[config.mk]
export PLATFORM = asap7
export DESIGN_NAME = riscv_wb_stage_flat
export DESIGN_NICKNAME = d
export VERILOG_FILES = /design/src/rtl/riscv_wb_stage_if.sv /design/src/rtl/riscv_wb_stage.sv /design/src/flat_wrapper.sv
export SDC_FILE = /design/constraint.sdc
export NUM_CORES = 1
export LEC_CHECK = 0
export BUFFER_PORTS_ARGS = -buffer_cell BUFx2_ASAP7_75t_R
export CORE_ASPECT_RATIO = 1.1
export CORE_MARGIN = 2
export CORE_UTILIZATION = 44
export CORNER = TC
export CTS_CLUSTER_SIZE = 25
export DETAILED_ROUTE_END_ITERATION = 10
export PLACE_DENSITY = 0.78
export SLEW_MARGIN = 30
export SYNTH_ARGS = -nofsm -noshare
export SYNTH_HDL_FRONTEND = slang
export SYNTH_SLANG_ARGS = --single-unit
[constraint.sdc]
# times in ps, capacitances in fF
create_clock -name clk -period 500 [get_ports clk]
set_clock_uncertainty 15 [all_clocks]
set_input_delay 100 -clock clk [delete_from_list [all_inputs] [get_ports clk]]
set_output_delay 100 -clock clk [all_outputs]
set_load 2 [all_outputs]
[src/rtl/riscv_wb_stage_if.sv]
`default_nettype none
// ============================================================================
// Module      : riscv_wb_stage_if
// Description : MEM->WB instruction slot, data-memory load response and
//               WB->commit result bundle for the RV64I write-back stage.
// Revision    : 1.0 - initial release
// ============================================================================
interface riscv_wb_stage_if;
    logic [63:0] mem_pc;
    logic [31:0] mem_inst;
    logic [63:0] mem_alu_result;
    logic [4:0]  mem_rd_addr;
    logic        mem_wr_en;
    logic        mem_is_load;
    logic        mem_valid;
    logic        dmem_rsp_valid;
    logic [63:0] dmem_rsp_data;
    logic        flush;
    logic        wb_stall;
    logic [63:0] wb_pc;
    logic [31:0] wb_inst;
    logic [63:0] wb_data;
    logic [4:0]  wb_rd_addr;
    logic        wb_wr_en;
    logic        wb_valid;
    logic        wb_exc_valid;
    logic [3:0]  wb_exc_cause;

    modport master (
        output mem_pc, mem_inst, mem_alu_result, mem_rd_addr, mem_wr_en,
               mem_is_load, mem_valid, dmem_rsp_valid, dmem_rsp_data, flush,
        input  wb_stall, wb_pc, wb_inst, wb_data, wb_rd_addr, wb_wr_en,
               wb_valid, wb_exc_valid, wb_exc_cause
    );

    modport slave (
        input  mem_pc, mem_inst, mem_alu_result, mem_rd_addr, mem_wr_en,
               mem_is_load, mem_valid, dmem_rsp_valid, dmem_rsp_data, flush,
        output wb_stall, wb_pc, wb_inst, wb_data, wb_rd_addr, wb_wr_en,
               wb_valid, wb_exc_valid, wb_exc_cause
    );
endinterface
`default_nettype wire

[src/rtl/riscv_wb_stage.sv]
`default_nettype none
// ============================================================================
// Module      : riscv_wb_stage
// Description : RV64I write-back stage: load alignment/extension, load-response
//               stall with timeout, load exception flagging, result register.
// Revision    : 1.0 - initial release
// ============================================================================
module riscv_wb_stage #(
    parameter int LOAD_TIMEOUT = 64
) (
    input  logic             clk,
    input  logic             rst_n,
    riscv_wb_stage_if.slave  bus
);
    localparam int                CNT_W    = (LOAD_TIMEOUT > 1) ? $clog2(LOAD_TIMEOUT) : 1;
    localparam logic [CNT_W-1:0]  CNT_LAST = CNT_W'(LOAD_TIMEOUT - 1);
    localparam logic [0:0]        ST_RUN   = 1'b0;
    localparam logic [0:0]        ST_WAIT  = 1'b1;
    localparam logic [3:0]        CAUSE_ILLEGAL   = 4'd2;
    localparam logic [3:0]        CAUSE_MISALIGN  = 4'd4;
    localparam logic [3:0]        CAUSE_ACC_FAULT = 4'd5;

    logic [0:0]       state_q, state_d;
    logic [CNT_W-1:0] cnt_q, cnt_d;

    logic [2:0]  funct3;
    logic [2:0]  off;
    logic        ld;
    logic        ld_slot;
    logic        misalign_raw;
    logic        exc_illegal;
    logic        exc_misalign;
    logic        exc_any;
    logic        timeout;
    logic        stall;
    logic        to_fault;
    logic        retire;
    logic [63:0] shifted;
    logic [63:0] load_data;
    logic [63:0] result;
    logic [3:0]  cause;

    logic [63:0] wb_pc_q, wb_data_q;
    logic [31:0] wb_inst_q;
    logic [4:0]  wb_rd_addr_q;
    logic        wb_wr_en_q, wb_valid_q, wb_exc_valid_q;
    logic [3:0]  wb_exc_cause_q;

    assign funct3  = bus.mem_inst[14:12];
    assign off     = bus.mem_alu_result[2:0];
    assign ld_slot = bus.mem_valid & bus.mem_is_load;
    assign ld      = ld_slot & ~bus.flush;

    always_comb begin
        misalign_raw = 1'b0;
        case (funct3)
            3'b001, 3'b101: misalign_raw = off[0];
            3'b010, 3'b110: misalign_raw = |off[1:0];
            3'b011:         misalign_raw = |off;
            default:        misalign_raw = 1'b0;
        endcase
    end

    assign exc_illegal  = ld_slot & (funct3 == 3'b111);
    assign exc_misalign = ld_slot & ~exc_illegal & misalign_raw;
    assign exc_any      = exc_illegal | exc_misalign;

    // Doubleword response shifted so the addressed byte lands in bits [7:0].
    assign shifted = bus.dmem_rsp_data >> {off, 3'b000};

    always_comb begin
        load_data = bus.dmem_rsp_data;
        case (funct3)
            3'b000:  load_data = {{56{shifted[7]}},  shifted[7:0]};
            3'b100:  load_data = {56'd0,             shifted[7:0]};
            3'b001:  load_data = {{48{shifted[15]}}, shifted[15:0]};
            3'b101:  load_data = {48'd0,             shifted[15:0]};
            3'b010:  load_data = {{32{shifted[31]}}, shifted[31:0]};
            3'b110:  load_data = {32'd0,             shifted[31:0]};
            default: load_data = bus.dmem_rsp_data;
        endcase
    end

    assign result = bus.mem_is_load ? load_data : bus.mem_alu_result;
    assign cause  = exc_illegal ? CAUSE_ILLEGAL :
                    exc_misalign ? CAUSE_MISALIGN : CAUSE_ACC_FAULT;

    // State register
    always_ff @(posedge clk or negedge rst_n) begin
        if (!rst_n) begin
            state_q <= ST_RUN;
            cnt_q   <= '0;
        end else begin
            state_q <= state_d;
            cnt_q   <= cnt_d;
        end
    end

    // Next-state logic
    always_comb begin
        state_d = state_q;
        cnt_d   = cnt_q;
        case (state_q)
            ST_RUN: begin
                if (stall) begin
                    state_d = ST_WAIT;
                    cnt_d   = CNT_W'(1);
                end else begin
                    cnt_d   = '0;
                end
            end
            ST_WAIT: begin
                if (stall) begin
                    cnt_d   = cnt_q + CNT_W'(1);
                end else begin
                    state_d = ST_RUN;
                    cnt_d   = '0;
                end
            end
            default: begin
                state_d = ST_RUN;
                cnt_d   = '0;
            end
        endcase
    end

    // Output logic; a response arriving in the timeout cycle wins over the fault
    always_comb begin
        timeout  = (state_q == ST_WAIT) && (cnt_q == CNT_LAST);
        stall    = ld & ~exc_any & ~bus.dmem_rsp_valid & ~timeout;
        to_fault = ld & ~exc_any & ~bus.dmem_rsp_valid & timeout;
        retire   = bus.mem_valid & ~bus.flush & ~stall;
    end

    always_ff @(posedge clk or negedge rst_n) begin
        if (!rst_n) begin
            wb_valid_q     <= 1'b0;
            wb_exc_valid_q <= 1'b0;
        end else begin
            wb_valid_q     <= retire;
            wb_exc_valid_q <= retire & (exc_any | to_fault);
        end
    end

    always_ff @(posedge clk) begin
        if (retire) begin
            wb_pc_q        <= bus.mem_pc;
            wb_inst_q      <= bus.mem_inst;
            wb_data_q      <= result;
            wb_rd_addr_q   <= bus.mem_rd_addr;
            wb_wr_en_q     <= bus.mem_wr_en & (bus.mem_rd_addr != 5'd0) & ~exc_any & ~to_fault;
            wb_exc_cause_q <= cause;
        end
    end

    assign bus.wb_stall     = stall;
    assign bus.wb_pc        = wb_pc_q;
    assign bus.wb_inst      = wb_inst_q;
    assign bus.wb_data      = wb_data_q;
    assign bus.wb_rd_addr   = wb_rd_addr_q;
    assign bus.wb_wr_en     = wb_wr_en_q;
    assign bus.wb_valid     = wb_valid_q;
    assign bus.wb_exc_valid = wb_exc_valid_q;
    assign bus.wb_exc_cause = wb_exc_cause_q;
endmodule
`default_nettype wire

[src/flat_wrapper.sv]
// flat-port wrapper written by rule: the top's interface ports become plain ports
module riscv_wb_stage_flat 
#(
    parameter int LOAD_TIMEOUT = 64
)
  (clk, rst_n, bus_mem_pc, bus_mem_inst, bus_mem_alu_result, bus_mem_rd_addr, bus_mem_wr_en, bus_mem_is_load, bus_mem_valid, bus_dmem_rsp_valid, bus_dmem_rsp_data, bus_flush, bus_wb_stall, bus_wb_pc, bus_wb_inst, bus_wb_data, bus_wb_rd_addr, bus_wb_wr_en, bus_wb_valid, bus_wb_exc_valid, bus_wb_exc_cause);
  riscv_wb_stage_if bus_i ();
  input  logic clk;
  input  logic rst_n;
  input wire logic [$bits(bus_i.mem_pc)-1:0] bus_mem_pc;
  input wire logic [$bits(bus_i.mem_inst)-1:0] bus_mem_inst;
  input wire logic [$bits(bus_i.mem_alu_result)-1:0] bus_mem_alu_result;
  input wire logic [$bits(bus_i.mem_rd_addr)-1:0] bus_mem_rd_addr;
  input wire logic [$bits(bus_i.mem_wr_en)-1:0] bus_mem_wr_en;
  input wire logic [$bits(bus_i.mem_is_load)-1:0] bus_mem_is_load;
  input wire logic [$bits(bus_i.mem_valid)-1:0] bus_mem_valid;
  input wire logic [$bits(bus_i.dmem_rsp_valid)-1:0] bus_dmem_rsp_valid;
  input wire logic [$bits(bus_i.dmem_rsp_data)-1:0] bus_dmem_rsp_data;
  input wire logic [$bits(bus_i.flush)-1:0] bus_flush;
  output wire logic [$bits(bus_i.wb_stall)-1:0] bus_wb_stall;
  output wire logic [$bits(bus_i.wb_pc)-1:0] bus_wb_pc;
  output wire logic [$bits(bus_i.wb_inst)-1:0] bus_wb_inst;
  output wire logic [$bits(bus_i.wb_data)-1:0] bus_wb_data;
  output wire logic [$bits(bus_i.wb_rd_addr)-1:0] bus_wb_rd_addr;
  output wire logic [$bits(bus_i.wb_wr_en)-1:0] bus_wb_wr_en;
  output wire logic [$bits(bus_i.wb_valid)-1:0] bus_wb_valid;
  output wire logic [$bits(bus_i.wb_exc_valid)-1:0] bus_wb_exc_valid;
  output wire logic [$bits(bus_i.wb_exc_cause)-1:0] bus_wb_exc_cause;
  assign bus_i.mem_pc = bus_mem_pc;
  assign bus_i.mem_inst = bus_mem_inst;
  assign bus_i.mem_alu_result = bus_mem_alu_result;
  assign bus_i.mem_rd_addr = bus_mem_rd_addr;
  assign bus_i.mem_wr_en = bus_mem_wr_en;
  assign bus_i.mem_is_load = bus_mem_is_load;
  assign bus_i.mem_valid = bus_mem_valid;
  assign bus_i.dmem_rsp_valid = bus_dmem_rsp_valid;
  assign bus_i.dmem_rsp_data = bus_dmem_rsp_data;
  assign bus_i.flush = bus_flush;
  assign bus_wb_stall = bus_i.wb_stall;
  assign bus_wb_pc = bus_i.wb_pc;
  assign bus_wb_inst = bus_i.wb_inst;
  assign bus_wb_data = bus_i.wb_data;
  assign bus_wb_rd_addr = bus_i.wb_rd_addr;
  assign bus_wb_wr_en = bus_i.wb_wr_en;
  assign bus_wb_valid = bus_i.wb_valid;
  assign bus_wb_exc_valid = bus_i.wb_exc_valid;
  assign bus_wb_exc_cause = bus_i.wb_exc_cause;
  riscv_wb_stage #(.LOAD_TIMEOUT(LOAD_TIMEOUT)) u_core (.clk(clk), .rst_n(rst_n), .bus(bus_i));
endmodule
======== Word-level counts from Yosys, hierarchy flattened ========
Cells that the tools add are included.
word-level totals
  bits in registers ....................... 179
  input bits .............................. 236
  output and inout port bits .............. 173
  word-level logic and storage cells ...... 60
operators by class
  $add $sub $neg .......................... 1
  equality and inequality tests ........... 8
  shifts and indexed selects .............. 1
  multiplexer cells ....................... 8
  bitwise logic cells ..................... 25
  reductions and logical operators ........ 7
operators by type and width
  cell                                            count
  case mux 64 bit (6 select lines)                1
  two-way mux 64 bit                              1
  right shift 64 x 6 -> 32 bit                    1
  bitwise AND 1 bit                               15
  == test 3 bit (second input constant)           4
  case mux 6 bit (2 select lines)                 1
  inverter 1 bit                                  8
  adder 6 x 1 -> 6 bit (second input constant)    1
  == test 3 x 2 -> 1 bit (second input constant)  2
  == test 6 bit (second input constant)           1
  two-way mux 6 bit                               1
  OR reduction 2 bit                              3
  nonzero test 5 bit                              1
  == test 3 x 1 -> 1 bit (second input constant)  1
  zero test 3 bit                                 1
  two-way mux 1 bit                               3
  case mux 1 bit (3 select lines)                 1
  OR reduction 3 bit                              1
  OR 1 bit                                        2
  logical AND 1 bit                               1

======== Longest topological paths before layout ========
Gate-level depths: netlist of run 1.
  word-level depth ........................ 13
  mapped depth ............................ 10
  depth with buffers taken out ............ 7

======== Worst setup path before layout of run 1 ========
OpenSTA, ideal clock, no wires.
  kind .................................... input to register
  start point ............................. input port bus_mem_inst[13]
  end point ............................... register u_core.wb_data_q[10] (netlist: u_core.bus.wb_data[10])
  setup time .............................. 21.6 ps
  data arrival time ....................... 384.0 ps
  required time ........................... 463.4 ps
  path slack .............................. 79.4 ps
  stages on the path ...................... 10
  buffers on the path ..................... 4
  cell sequence ........................... BUFx3 -> AO21x1 -> OA211x2 -> OR5x1 -> NAND3x2 -> INVx3 -> BUFx12f -> BUFx12f -> BUFx12f -> OAI22x1
on the way
  word-level cells in the longest chain between the ends .. 12
  elaborated cells between the ends (all ways) .. 24
  classes of those cells .................. eq/ne: 7; mux: 3; bitwise: 11; reduce/logical: 3
RTL lines
  item                                                             RTL line               source
  from (decl)                                                      flat_wrapper.sv:11     input wire logic [$bits(bus_i.mem_inst)-1:0] bus_mem_inst;
  branches (longest 12 deep; another with == test 3 x 2 -> 1 bit)  n/a
  to (signal assigned)                                             riscv_wb_stage.sv:149  wb_data_q <= result;
  to (decl)                                                        riscv_wb_stage.sv:43   logic [63:0] wb_pc_q, wb_data_q;
Parallel ways; which one is timed is not known.
A chain may end at the register's enable or synchronous reset.

======== Worst setup path after layout of run 1 ========
  start point ............................. register u_core.cnt_q[0]
  end point ............................... output port bus_wb_stall
on the way
  word-level cells in the longest chain between the ends .. 4
RTL lines
  item                    RTL line               source
  from (decl)             riscv_wb_stage.sv:24   logic [CNT_W-1:0] cnt_q, cnt_d;
  from (signal assigned)  riscv_wb_stage.sv:95   cnt_q <= cnt_d;
  == test 6 bit           riscv_wb_stage.sv:129  timeout = (state_q == ST_WAIT) && (cnt_q == CNT_LAST);
  logical AND 1 bit       riscv_wb_stage.sv:129
  inverter 1 bit          riscv_wb_stage.sv:130  stall = ld & ~exc_any & ~bus.dmem_rsp_valid & ~timeout;
  bitwise AND 1 bit       riscv_wb_stage.sv:130
  to (decl)               flat_wrapper.sv:20     output wire logic [$bits(bus_i.wb_stall)-1:0] bus_wb_stall;
Every way passes these cells.

==> metrics.yaml, run 1 <==
clockBufferDepth: 2
first_global_vias: 11300
die_w_um: 21.4
dr.pass1.iters: 4
hold_violations: 0
p_per_area_nw_per_um2: 7020
ys_async_sr_fraction: 0.0506
crit_required_ps: 385
grtUsageTotal: 0.108
final_antenna_net_count: 0
worst_pin_slew_ps: 266
critical_path_class: "reg -> out"
h-tree-depth: 4
grt_first_pass_wirelength_mm: 6.70
row_count: 70
cts_setup_buffers: 0
fillers: 1703
total_power_mw: 1.29
final_cell_mix: "407 x BUFx2, 214 x INVx1, 169 x DFFHQNx1"
grt_max_degree: 114
areaGrowthSynthToFinish_pct: 25.3
ys_seq_area_frac: 0.359
r2r_slack_ps: 47
end_kind: "primary output"
syn_area_um2: 147
wl_per_cell_um: 2.68
numClockSinks: 178
nNetsFinal: 1821
pin_count: 409
dieArea_um2: 496
grt.overflow.total: 0
setup_violations: 0
ctsResizeCount: 0
die_height_um: 23.2
portBuffers: 407
status: "complete, no violations"
cp-start-kind: "register"
via_per_inst: 7.22
place_hpwl_mm: 3.66
drc: 0
ys_types: 42
period_share: 0.931
syn-mean-instance-area_um2: 0.121
rsz0062_at_grt: "false"
cts-root-buf: "BUFx4"
gp_congestion: 0.608
critPathArrivalTime_ps: 351
layout-drive-gt1-share: 0.446
cts_made_buffers: 17
hold_path_class: "in -> async"
clk_pin_slew_worst_paths_ps: 20
initial_core_util: 0.448
yosysWarningCount: 1
syn_inst: 1214
max_freq_mhz: 2150
cts_tree: "built"
synth-seq-cells: 178
slew_viol_final: 0
drtIter0Drc: 300
relSlewSlack: 0.168
peakVddDrop_mv: 3.02
cap_violations: 0
antenna_cells: 0
setup_tns_ps: 0
final_common_cell: "BUFx2"
wl_mm: 4.66
p_leak_nw: 151
core_um2: 328
min_period_ps: 466
critPathMaxFanout: 5
vias: 12600
ys.flop_type: "DFFHQNx1"
clk_latency_ps: 88
## where the power goes
group          leakage, nW  switching [mW]  internal, mW
combinational          103           0.198         0.180
clock                 8.24           0.216         0.171
sequential            40.0          0.0284         0.498
total                  151           0.443         0.849
## stage by stage
step	area, µm²	setup WS, ps	cells	hold WS (ps)	util
4_1_cts	183	30.7	1736	4.85	0.559
2_1_floorplan	147	79.4	1222	35.4	-
3_5_place_dp	175	13.3	1703	37.0	0.536
6_report	184	34.3	1738	7.80	0.562
3_3_place_gp	175	14.0	1703	36.6	0.536
5_1_grt	184	20.9	1738	2.84	0.562
## path summary, 6_finish.rpt
kind,startpoint,endpoint,cells after the start
setup / recovery,u_core.cnt_q[0],bus_wb_stall,5
hold reg to reg,u_core.bus.wb_data[47],u_core.bus.wb_data[47],1
setup reg to reg,u_core.cnt_q[0],u_core.bus.wb_inst[1],7
hold / removal,rst_n,u_core.cnt_q[2],2
min in group clk,bus_mem_alu_result[40],u_core.bus.wb_data[40],3
max in group asynchronous,rst_n,u_core.cnt_q[3],2
## what timing repair did
action                                  CTS  global route
hold endpoints to repair                  9             0
endpoints found under the setup margin    0             0
hold buffers                              1             0
## per-layer routing
metal	global-route usage	wire, µm	part of all wire	vias to the layer above
M3	0.202	2020	0.43	1031
M2	0.214	1540	0.33	6482
M6	0	3	0.00064	0
M5	0.0396	280	0.060	2
M1	-	-	-	4807
M7	0	0	0	-
M4	0.0802	815	0.17	228
## cell usage after synthesis (all sizes together) (9+ instances only)
cell type / n / area, µm²
INV: 216 / 9.48
DFFHQN: 169 / 49.3
AO21: 153 / 13.4
AND2: 136 / 11.9
BUF: 97 / 9.00
NAND2: 75 / 6.56
OAI22: 63 / 9.19
OAI21: 62 / 7.23
OA211: 55 / 6.42
AND4: 34 / 3.47
OA21: 30 / 3.06
AOI21: 17 / 1.98
OR3: 15 / 1.31
AND3: 14 / 1.22
AO221: 10 / 1.46
AOI211: 10 / 1.75
DFFASRHQN: 9 / 3.41
## state kept, by name (all words and copies together) (netlist names), 3 cells and up
| name | flops |
|---|---|
| u_core.bus.wb_data | 64 |
| u_core.bus.wb_exc_cause | 3 |
| u_core.bus.wb_rd_addr | 5 |
| u_core.bus.wb_pc | 64 |
| u_core.cnt_q | 6 |
| u_core.bus.wb_inst | 32 |
## layout make-up
type / count / area (µm²) / share of cell area
well taps: 140 / 4.08 / 0.0222
repair buffers: 441 / 34.1 / 0.185
flip-flops and latches: 178 / 52.7 / 0.286
multi-input cells: 721 / 75.5 / 0.411
inverters: 216 / 9.56 / 0.0520
tie cells: 10 / 0.437 / 0.00238
clock buffers: 17 / 3.37 / 0.0183
clock inverters: 15 / 4.17 / 0.0227
## cells by family after synthesis
kind of cell | share of synthesized area
AOI/OAI and AO/OA | 0.332
buffers and inverters | 0.126
and+or+nand+nor | 0.179
DFF | 0.359
xor gates and xnor gates | 0.00328
other | 0.000596
## worst max-delay path: stages, from the launching register on
cell and delay [ps]:
DFFASRHQNx1 75, OR5x1 43, NOR3x1 23, OR5x1 64
INVx1 26, BUFx2 29
Note: power is estimated with default switching activity, not from simulation.
==> run 2: changes to the inputs <==
--- a/config.mk
+++ b/config.mk
@@ -10,6 +10,7 @@
 export CORE_MARGIN = 2
 export CORE_UTILIZATION = 44
 export CORNER = TC
+export CTS_BUF_LIST = BUFx2_ASAP7_75t_R
 export CTS_CLUSTER_SIZE = 25
 export DETAILED_ROUTE_END_ITERATION = 10
 export PLACE_DENSITY = 0.78
==> run 2 against run 1 <==
Clock-buffer cell count unchanged. Die area unchanged. Sequential power about the same. Largest power group unchanged.
==> metrics.yaml, run 2 (synthesis gave the netlist of run 1 again) <==
status: "complete, no violations"
setup_violations: 0
final_area_um2: 186
final_antenna_net_count: 0
grt_first_pass_wirelength_mm: 6.73
crit_chain: "OR5x1, NOR3x1, OR5x1, INVx1, BUFx2"
slew_viol_final: 0
cts-root-buf: "BUFx2"
dr_wl_m4_um: 788
fillers: 1666
seqPwrFrac: 0.441
peakVddDrop_mv: 1.92
pre_cts_ws_ps: 13.3
wirelength_m2_mm: 1.60
h-tree-depth: 4
drtIter0Drc: 318
pin_count: 409
period_share: 0.956
r2r_cells: 7
dieArea_um2: 496
row_count: 70
numClockSinks: 178
gp_congestion: 0.608
antenna_cells: 0
r2r_end: "u_core.bus.wb_inst[1]"
cap_violations: 0
startpoint: "u_core.cnt_q[1]"
final_cell_mix: "484 x BUFx2, 214 x INVx1, 169 x DFFHQNx1"
m3_length_mm: 2.04
clk_latency_ps: 96
grt_max_degree: 114
first_global_vias: 11500
fin_ws_ps: 21.8
p_sw_frac: 0.367
grt.overflow.total: 0
dpl_cell_area_um2: 175
clk_pin_slew_worst_paths_ps: 66
end_kind: "primary output"
internal-power_uw: 751
wl_mm: 4.71
die_w_um: 21.4
stdcell_count: 1800
initial_core_util: 0.448
final_common_cell: "BUFx2"
critPathMaxFanout: 4
relSlewSlack: 0.300
critical_path_class: "reg -> out"
dpl.cell_count: 1703
critPathArrivalTime_ps: 363
grtUsageTotal: 0.108
r2r_slack_ps: 53
critPathMaxStageDelay_ps: 83
min_period_ps: 478
dr.pass1.iters: 5
nNetsFinal: 1883
clockPowerShare: 0.232
clockBufferDepth: 2
ctsResizeCount: 0
portBuffers: 407
cp-start-kind: "register"
p_per_area_nw_per_um2: 6370
setup_tns_ps: 0
r2r_start: "u_core.cnt_q[1]"
worst_pin_slew_ps: 224
cp_slowest_cell: "DFFASRHQNx1"
p_comb_frac: 0.326
place_hpwl_mm: 3.66
cts_tree: "built"
final-seq-area_um2: 52.7
cpMostUsedCell: "OR5x1"
core_um2: 328
drc: 0
hold_path_class: "in -> reg"
die_height_um: 23.2
via_per_inst: 7.11
areaGrowthSynthToFinish_pct: 27.0
cts_made_buffers: 17
rsz0062_at_grt: "false"
multi_input_area_um2: 75.5
vias: 12800
layout-drive-gt1-share: 0.466
wl_per_cell_um: 2.62
crit_required_ps: 385
p_sw_uw: 436
hold_violations: 0
crit_end: "bus_wb_stall"
p_leak_nw: 152
max_freq_mhz: 2090
-- run 2: cell types whose count changed in the layout (fill, tap and decap cells not counted) --
cell / before / now
BUFx4: 1 / 0
BUFx2: 407 / 484
BUFx10: 18 / 2
BUFx3: 21 / 23
-- run 2: worst min path at each step --
| stage | start | end | slack (ps) | depth (start not counted) |
|---|---|---|---|---|
| final | bus_mem_inst[0] | u_core.bus.wb_inst[0] | 13 | 3 |
| after CTS | bus_mem_alu_result[52] | u_core.bus.wb_data[52] | 0.08 | 3 |
| after global placement | u_core.bus.wb_data[9] | u_core.bus.wb_data[9] | 37 | 1 |
| after detailed placement | u_core.bus.wb_data[51] | u_core.bus.wb_data[51] | 37 | 1 |
| after global routing | bus_mem_inst[18] | u_core.bus.wb_inst[18] | 3 | 3 |
| after floorplan | u_core.bus.wb_data[10] | u_core.bus.wb_data[10] | 35 | 1 |
-- run 2: layout make-up --
| cell class | instances | share of cell area |
|---|---|---|
| Clock inverter | 15 | 0.0224 |
| Clock buffer | 17 | 0.00665 |
| Tap cell | 140 | 0.0219 |
| Sequential cell | 178 | 0.283 |
| Timing Repair Buffer | 503 | 0.207 |
| Tie cell | 10 | 0.00235 |
| Inverter | 216 | 0.0513 |
| Multi-Input combinational cell | 721 | 0.405 |
-- run 2: repair_timing --
| item | 4_1_cts | 5_1_grt |
|---|---|---|
| endpoints found under the hold margin | 53 | 21 |
| setup endpoints to repair | 0 | 1 |
| hold buffers | 46 | 15 |
| setup buffers | 0 | 2 |
-- run 2: power groups by stage --
stage	clock network, mW	logic (mW)	registers (mW)
2_1_floorplan	0	0.247	0.538
3_3_place_gp	0	0.374	0.540
3_5_place_dp	0	0.377	0.542
4_1_cts	0.278	0.385	0.524
5_1_grt	0.292	0.406	0.527
6_report	0.276	0.387	0.523
-- run 2: stage by stage --
| stage | utilization | hold slack (ps) | power (mW) |
|---|---|---|---|
| floorplan | - | 35.4 | 0.785 |
| global placement | 0.536 | 36.6 | 0.915 |
| detailed placement | 0.536 | 37.0 | 0.918 |
| CTS | 0.562 | 0.0844 | 1.19 |
| global route | 0.569 | 2.65 | 1.23 |
| finish | 0.569 | 12.8 | 1.19 |
-- run 2: routing by layer --
metal,global-route usage,part of all wire
M2,0.216,0.34
M6,0.00149,0.0013
M7,0,0
M4,0.0754,0.17
M3,0.204,0.43
M5,0.0374,0.058
-- run 2: critical path, delay by kind of cell, from the launching register on --
family / cells / cell delay (ps)
flip-flops: 1 / 83
AND/OR/NAND/NOR: 3 / 128
buffers and inverters: 2 / 55
==> run 3: changes to the inputs <==
--- a/config.mk
+++ b/config.mk
@@ -6,14 +6,16 @@
 export NUM_CORES = 1
 export LEC_CHECK = 0
 export BUFFER_PORTS_ARGS = -buffer_cell BUFx2_ASAP7_75t_R
+export CELL_PAD_IN_SITES_DETAIL_PLACEMENT = 1
+export CELL_PAD_IN_SITES_GLOBAL_PLACEMENT = 1
 export CORE_ASPECT_RATIO = 1.1
 export CORE_MARGIN = 2
-export CORE_UTILIZATION = 44
+export CORE_UTILIZATION = 40
 export CORNER = TC
 export CTS_BUF_LIST = BUFx2_ASAP7_75t_R
 export CTS_CLUSTER_SIZE = 25
 export DETAILED_ROUTE_END_ITERATION = 10
-export PLACE_DENSITY = 0.78
+export PLACE_DENSITY = 0.9
 export SLEW_MARGIN = 30
 export SYNTH_ARGS = -nofsm -noshare
 export SYNTH_HDL_FRONTEND = slang
==> run 3 against run 2 <==
Die area rose by 8.2%. Highest routed layer is now M5. Total power fell by 2.8%. Register-to-register slack improved by 14 ps. Setup slack improved by 2.6 ps. Clock power fell by 13%. Combinational power barely moved. Sequential cell count did not move. Critical endpoint unchanged. Critical path type unchanged. Clock-buffer cell count did not move. First-iteration DRC count rose by 6.0%.
==> metrics.yaml, run 3 (synthesis gave the netlist of run 1 again) <==
critPathArrivalTime_ps: 361
cp_slowest_cell: "DFFASRHQNx1"
setup_violations: 0
first_global_vias: 12300
hold_path_class: "in -> reg"
grtUsageTotal: 0.112
status: "complete, no violations"
gp_congestion: 0.574
clockPowerShare: 0.208
die_w_um: 22.3
holdWs_ps: 15.0
areaGrowthSynthToFinish_pct: 25.6
clockBufferDepth: 2
dr.pass1.iters: 5
critical_path_class: "reg -> out"
dpl.cell_count: 1708
ctsResizeCount: 0
seqPwrFrac: 0.455
die_height_um: 24.1
max_freq_mhz: 2100
drc: 0
initial_core_util: 0.409
hold_violations: 0
numClockSinks: 178
cp-start-kind: "register"
crit_chain: "OR5x1, NOR3x1, OR5x1, INVx1, BUFx2"
p_per_area_nw_per_um2: 6260
end_kind: "primary output"
p_sw_uw: 417
layout-drive-gt1-share: 0.466
grt_max_degree: 114
via_per_inst: 7.21
row_count: 73
critPathMaxStageDelay_ps: 79
worst-path-buf-inv: 2
nNetsFinal: 1881
wl_mm: 5.12
pin_count: 409
relSlewSlack: 0.431
cpLargestDelayFamily: "simple AND/OR/NAND/NOR gates"
slew_viol_final: 0
dieArea_um2: 536
min_period_ps: 476
crit_required_ps: 385
rsz0062_at_grt: "false"
clk_pin_slew_worst_paths_ps: 56
final_common_cell: "BUFx2"
p_leak_nw: 150
wl_per_cell_um: 2.84
p_sw_frac: 0.361
total_power_mw: 1.15
cap_violations: 0
cts_tree: "built"
critPathMaxFanout: 3
worst_pin_slew_ps: 182
antenna_cells: 0
cts-root-buf: "BUFx2"
clk_latency_ps: 97
grt.overflow.total: 0
period_share: 0.951
peakVddDrop_mv: 1.79
internal-power_uw: 736
setup_tns_ps: 0
h-tree-depth: 4
final_cell_mix: "484 x BUFx2, 214 x INVx1, 169 x DFFHQNx1"
core_um2: 359
portBuffers: 407
place_hpwl_mm: 3.99
drtIter0Drc: 337
cts_made_buffers: 17
final_antenna_net_count: 0
grt_first_pass_wirelength_mm: 7.49
p_comb_frac: 0.337
cpMostUsedCell: "OR5x1"
stdcell_count: 1804
vias: 13000
## run 3: changes by cell type in the layout (fill, tap and decap cells not counted), sizes merged
cell,change
BUF,-2
CKINVDC,-4
INV,+4
## run 3: layout make-up
class,instances,area [µm²]
fillers,2632,174
multi-input cells,721,75.5
flip-flops and latches,178,52.7
repair buffers,501,37.7
inverters,216,9.56
well taps,146,4.26
clock inverters,15,2.92
clock buffers,17,1.24
tie cells,10,0.437
## run 3: timing repair
action	4_1_cts	5_1_grt
hold buffers	60	1
setup buffers	0	3
endpoints found under the hold margin	67	9
setup endpoints to repair	0	1
## run 3: metrics by stage
step           area (µm²)   util  setup WS, ps
6_report              184  0.514          24.4
3_3_place_gp          175  0.489          14.0
2_1_floorplan         147      -          79.4
5_1_grt               184  0.514         0.896
4_1_cts               184  0.513          7.13
3_5_place_dp          175  0.489          7.54
## run 3: power groups by stage
stage / clock network, mW / registers, mW / logic [mW]
global route: 0.257 / 0.528 / 0.408
CTS: 0.243 / 0.524 / 0.390
global placement: 0 / 0.541 / 0.375
detailed placement: 0 / 0.543 / 0.380
floorplan: 0 / 0.538 / 0.247
finish: 0.240 / 0.525 / 0.388
## run 3: worst paths after layout
kind	startpoint	to	slack (ps)	cells past startpoint
worst max-delay path	u_core.cnt_q[2]	bus_wb_stall	24	5
worst min-delay path	bus_mem_pc[63]	u_core.bus.wb_pc[63]	15	3
worst max register to register	u_core.cnt_q[2]	u_core.bus.wb_data[36]	66	8
worst min register to register	u_core.bus.wb_data[19]	u_core.bus.wb_data[19]	36	1
max in group asynchronous	rst_n	u_core.cnt_q[3]	419	4
min in group asynchronous	rst_n	u_core.cnt_q[2]	23	4
## run 3: layer usage
metal	global-route usage	vias up	wire length, µm	part of all wire
M7	0	-	0	0
M6	0	0	0	0
M5	0.0432	0	296	0.058
M4	0.0698	235	730	0.14
M3	0.216	911	2310	0.45
M2	0.223	6941	1780	0.35
M1	-	4926	-	-
## run 3: worst register-to-register path: stages, from the launching register on
cell and delay [ps]:
DFFASRHQNx1 82, OR5x1 64, NOR3x1 21, OR5x1 40
NAND3x2 23, INVx8 29, BUFx10 73, OAI21x1 47
OAI22x1 25
